File: src/rtl/gp_register_file.sv
// General-purpose register file: two combinational read ports, one synchronous write port,
// optional write-to-read bypass and a per-register busy scoreboard for pending destinations.
module gp_register_file #(
  parameter int DATA_W   = 16,
  parameter int NUM_REGS = 4,
  parameter int ZERO_REG = 0,
  parameter int BYPASS   = 1,
  localparam int AW      = $clog2(NUM_REGS)
) (
  input  logic                         clk,
  input  logic                         reset,
  input  logic                         wr_en,
  input  logic [AW-1:0]                wr_addr,
  input  logic [DATA_W-1:0]            wr_data,
  input  logic [AW-1:0]                rd_a_addr,
  output logic [DATA_W-1:0]            rd_a_data,
  output logic                         rd_a_ready,
  input  logic [AW-1:0]                rd_b_addr,
  output logic [DATA_W-1:0]            rd_b_data,
  output logic                         rd_b_ready,
  input  logic                         rsv_en,
  input  logic [AW-1:0]                rsv_addr,
  output logic                         rsv_grant,
  output logic [NUM_REGS-1:0]          busy_mask,
  output logic [NUM_REGS*DATA_W-1:0]   regs_flat
);

  logic [DATA_W-1:0]   regs [NUM_REGS];
  logic [NUM_REGS-1:0] busy;
  logic [NUM_REGS-1:0] busy_next;

  logic wr_zero, rsv_zero, a_zero, b_zero;
  logic wr_live, a_hit, b_hit;

  // A hard-wired zero register swallows writes and reservations and always reads as a ready 0.
  assign wr_zero  = (ZERO_REG != 0) && (wr_addr == '0);
  assign rsv_zero = (ZERO_REG != 0) && (rsv_addr == '0);
  assign a_zero   = (ZERO_REG != 0) && (rd_a_addr == '0);
  assign b_zero   = (ZERO_REG != 0) && (rd_b_addr == '0);

  assign wr_live  = wr_en && !wr_zero;
  assign a_hit    = (BYPASS != 0) && wr_live && (wr_addr == rd_a_addr);
  assign b_hit    = (BYPASS != 0) && wr_live && (wr_addr == rd_b_addr);

  assign rd_a_data  = a_zero ? '0 : (a_hit ? wr_data : regs[rd_a_addr]);
  assign rd_b_data  = b_zero ? '0 : (b_hit ? wr_data : regs[rd_b_addr]);
  assign rd_a_ready = a_zero || !busy[rd_a_addr] || a_hit;
  assign rd_b_ready = b_zero || !busy[rd_b_addr] || b_hit;

  // A busy register can be re-reserved only when its writeback lands in the same cycle.
  assign rsv_grant = rsv_en &&
                     (rsv_zero || !busy[rsv_addr] || (wr_live && (wr_addr == rsv_addr)));

  // Release first, then reserve, so a same-address write+reserve leaves the register busy.
  always_comb begin
    busy_next = busy;
    if (wr_live)
      busy_next[wr_addr] = 1'b0;
    if (rsv_grant && !rsv_zero)
      busy_next[rsv_addr] = 1'b1;
  end

  always_ff @(posedge clk or negedge reset) begin
    if (!reset) begin
      busy <= '0;
      for (int i = 0; i < NUM_REGS; i++)
        regs[i] <= '0;
    end else begin
      busy <= busy_next;
      if (wr_live)
        regs[wr_addr] <= wr_data;
    end
  end

  assign busy_mask = busy;

  for (genvar i = 0; i < NUM_REGS; i++) begin : g_flat
    assign regs_flat[i*DATA_W +: DATA_W] = regs[i];
  end

endmodule

File: config.mk
export PLATFORM = ihp-sg13g2
export DESIGN_NAME = gp_register_file
export DESIGN_NICKNAME = d
export VERILOG_FILES = /design/src/rtl/gp_register_file.sv
export SDC_FILE = /design/constraint.sdc
export NUM_CORES = 1
export LEC_CHECK = 0
export BUFFER_PORTS_ARGS = -buffer_cell sg13g2_buf_2
export CORE_AREA = 18 18 134 137
export DETAILED_ROUTE_END_ITERATION = 16
export DIE_AREA = 0 0 152 155
export GPL_ROUTABILITY_DRIVEN = 0
export PLACE_DENSITY = 0.93
export SLEW_MARGIN = 20
export SYNTH_ARGS = -nofsm -noshare
export SYNTH_HDL_FRONTEND = slang
export SYNTH_SLANG_ARGS = --single-unit
File: constraint.sdc
create_clock -name clk -period 1.5 [get_ports clk]
set_clock_uncertainty 0.1 [all_clocks]
set_input_delay 0 -clock clk [delete_from_list [all_inputs] [get_ports clk]]
set_output_delay 0 -clock clk [all_outputs]
set_load 0.1 [all_outputs]
==> impl_metrics.yaml <==
setup_path:
  crit_type: "input port to primary output"
  cp-end-kind: "primary output"
  slowest_delay_ps: 350
  crit_slowest_cell: "dlygate4sd3_1"
  worstPathArrival_ps: 1250
  cp_max_fo: 8
  cp_cell_sequence: "dlygate4sd3_1, buf_2, nand3_1, buf_1, mux2_1, buf_16"
  reg2regPathDepth: 2
  cp-start-kind: "input port"
  required_ps: 1400
cts:
  cts_root_buffer: "buf_4"
  cts_tree: "done"
  clk_path_buf_depth: 2
  numCtsBuffers: 17
  cts_setup_buffers: 0
  htree_levels: 4
  clk_transition_reported_paths_ps: 30
  clock_sinks: 68
  clk_latency_ps: 330
global_route:
  antenna_found_initial: 0
  grt_pass1_wl_um: 27500
  grt_max_degree: 17
  grt_usage: 0.107
  grt-ovfl-total: 0
  grt_pass1_vias: 3277
pwr:
  power_density_mw_per_mm2: 829
  power_switching_mw: 3.35
  leakagePower_nw: 332
  switching_share: 0.391
  p_clk_frac: 0.158
  pwr-share-seq: 0.364
  vdd_ir_drop_max_mv: 12.1
  pwr-share-comb: 0.478
  p_int_mw: 5.23
timing:
  fanout_violations: 1
  hold_viol: 0
  finalSetupTns_ps: 0
  period_needed_ps: 1350
  fin_crit_sh: 0.900
  drv_slew: 0
  whs_ps: 32.6
  rsz0062_at_grt: "false"
  setup_viol: 0
  max-slew-margin-rel: 0.871
  worst_pin_slew_ps: 324
  fmax_mhz: 741
placed_design:
  dp_cells: 401
  postPlaceCellArea_mm2: 0.00946
  dp_hpwl_um: 13600
  io_buffer_count: 130
outcome:
  violations: "max-fanout violations"
  outcome: "finished, violations left"
synthesis:
  netlist_area_mm2: 0.00724
  synth_fp_nets: 285
  yosysMostFrequentCell: "mux2_1"
  synth_flop_cell: "dfrbpq_1"
  yosysWarningCount: 1
  avgSynthCellArea_um2: 28.2
  ys_ff_latch: 68
  yosys-top-cells-area: "dfrbpq_1 (46%), mux2_1 (24%), mux4_1 (18%)"
  synthCells: 257
  synth_area_leader_cell: "dfrbpq_1"
  yosysTopAreaCellShare: 0.460
  yosysUniqueCellTypes: 20
  yosysSeqAreaShare: 0.460
  synth_commonest_cells: "mux2_1 (96), dfrbpq_1 (68), mux4_1 (35), buf_4 (8)"
drt:
  wirelength_metal2_um: 10000
  dr_wl_metal3_um: 7990
  routedWlPerCell_um: 40.8
  ant_nets: 0
  wl_metal4_um: 653
  dr.pass1.iters: 6
  viasPerCell: 6.75
  vias: 3086
  drt-initial-drc-count: 230
  wirelength_um: 18700
  drc: 0
finish:
  drive_gt1_frac: 0.337
  register_area_mm2: 0.00333
  design_area_mm2: 0.0104
  multi_input_area_mm2: 0.00341
  area_growth_syn_to_layout_pct: 43.1
  fin_cells: 457
  finish.net_count: 475
  antenna_cells: 0
  fillers: 452
  final_core_util: 0.764
floorplan:
  ios: 131
  core_area_mm2: 0.0136
  taps: 0
  dieArea_mm2: 0.0236
  fp.dieH_um: 155
  core.rowCount: 31
  fp.dieW_um: 152
  initial_core_util: 0.534
hold_path:
  worst_hold_path_type: "input port to flop"
  hold_path_depth: 4
job:
  cap_violations: 0
[kinds of logic after synthesis]
| logic type | Yosys count | share of synthesized area |
|---|---|---|
| mux | 131 | 0.425 |
| flops | 68 | 0.460 |
| buf+inv | 25 | 0.0687 |
| simple gates | 20 | 0.0246 |
| compound gates | 7 | 0.00977 |
| xor+xnor | 6 | 0.0120 |
[sequential cells by signal (all words and copies together) (netlist names)]
| signal | count |
|---|---|
| regs_flat | 64 |
| busy_mask | 4 |
[layer usage]
| layer | part of all wire | vias up | track usage |
|---|---|---|---|
| Metal3 | 0.43 | 78 | 0.159 |
| Metal5 | 0 | - | 0 |
| Metal2 | 0.54 | 1541 | 0.285 |
| Metal1 | - | 1467 | - |
| Metal4 | 0.035 | 0 | 0.00218 |
[cell usage in the layout (no fill, tap or decap), types with 3 or more instances in the layout]
| master | n |
|---|---|
| buf_2 | 100 |
| mux2_1 | 96 |
| dfrbpq_1 | 68 |
| mux4_1 | 35 |
| buf_16 | 34 |
| buf_1 | 32 |
| dlygate4sd3_1 | 27 |
| buf_8 | 16 |
| inv_1 | 13 |
| xnor2_1 | 6 |
| nand3_1 | 5 |
| a21oi_1 | 5 |
| nand2_1 | 5 |
| nor2b_1 | 4 |
| buf_4 | 3 |
[critical path, delay by kind of cell]
kind	cells	cell delay, ps
mux	1	250
simple gates	1	160
buf+inv	4	830
[power by group through the flow]
stage | clock network, mW | registers [mW] | logic [mW]
after floorplan | 0 | 4.22 | 1.46
after global placement | 0 | 3.09 | 4.01
after detailed placement | 0 | 3.12 | 4.05
after CTS | 1.37 | 3.11 | 4.11
after global routing | 1.45 | 3.16 | 4.19
final | 1.36 | 3.13 | 4.10
[area by class of cell]
| cell class | instances | share of cell area |
|---|---|---|
| multi-input combinational | 164 | 0.329 |
| sequential | 68 | 0.322 |
| timing repair buffer | 195 | 0.304 |
| clock buffer | 17 | 0.0378 |
| clock inverter | 12 | 0.00631 |
| inverter | 1 | 0.000526 |
[metrics by stage]
step	worst slack, ps	power, mW
2_1_floorplan	79.7	5.68
3_3_place_gp	333	7.10
3_5_place_dp	298	7.17
4_1_cts	125	8.59
5_1_grt	51.4	8.81
6_report	150	8.58
[final timing paths]
check | startpoint | to | slack, ps
worst max-delay path | wr_en | rd_b_data[6] | 150
worst min-delay path | wr_addr[0] | regs_flat[40] | 30
worst max register to register | regs_flat[60] | regs_flat[60] | 550
worst min register to register | regs_flat[4] | regs_flat[4] | 250
max in group asynchronous | reset | regs_flat[37] | 600
min in group asynchronous | reset | regs_flat[3] | 170
[repair_timing]
| action | CTS | global route |
|---|---|---|
| resized for setup | 0 | 0 |
| hold buffers | 27 | 0 |
| hold endpoints to repair | 73 | 0 |
No activity file was read; power rests on OpenSTA's default activity.
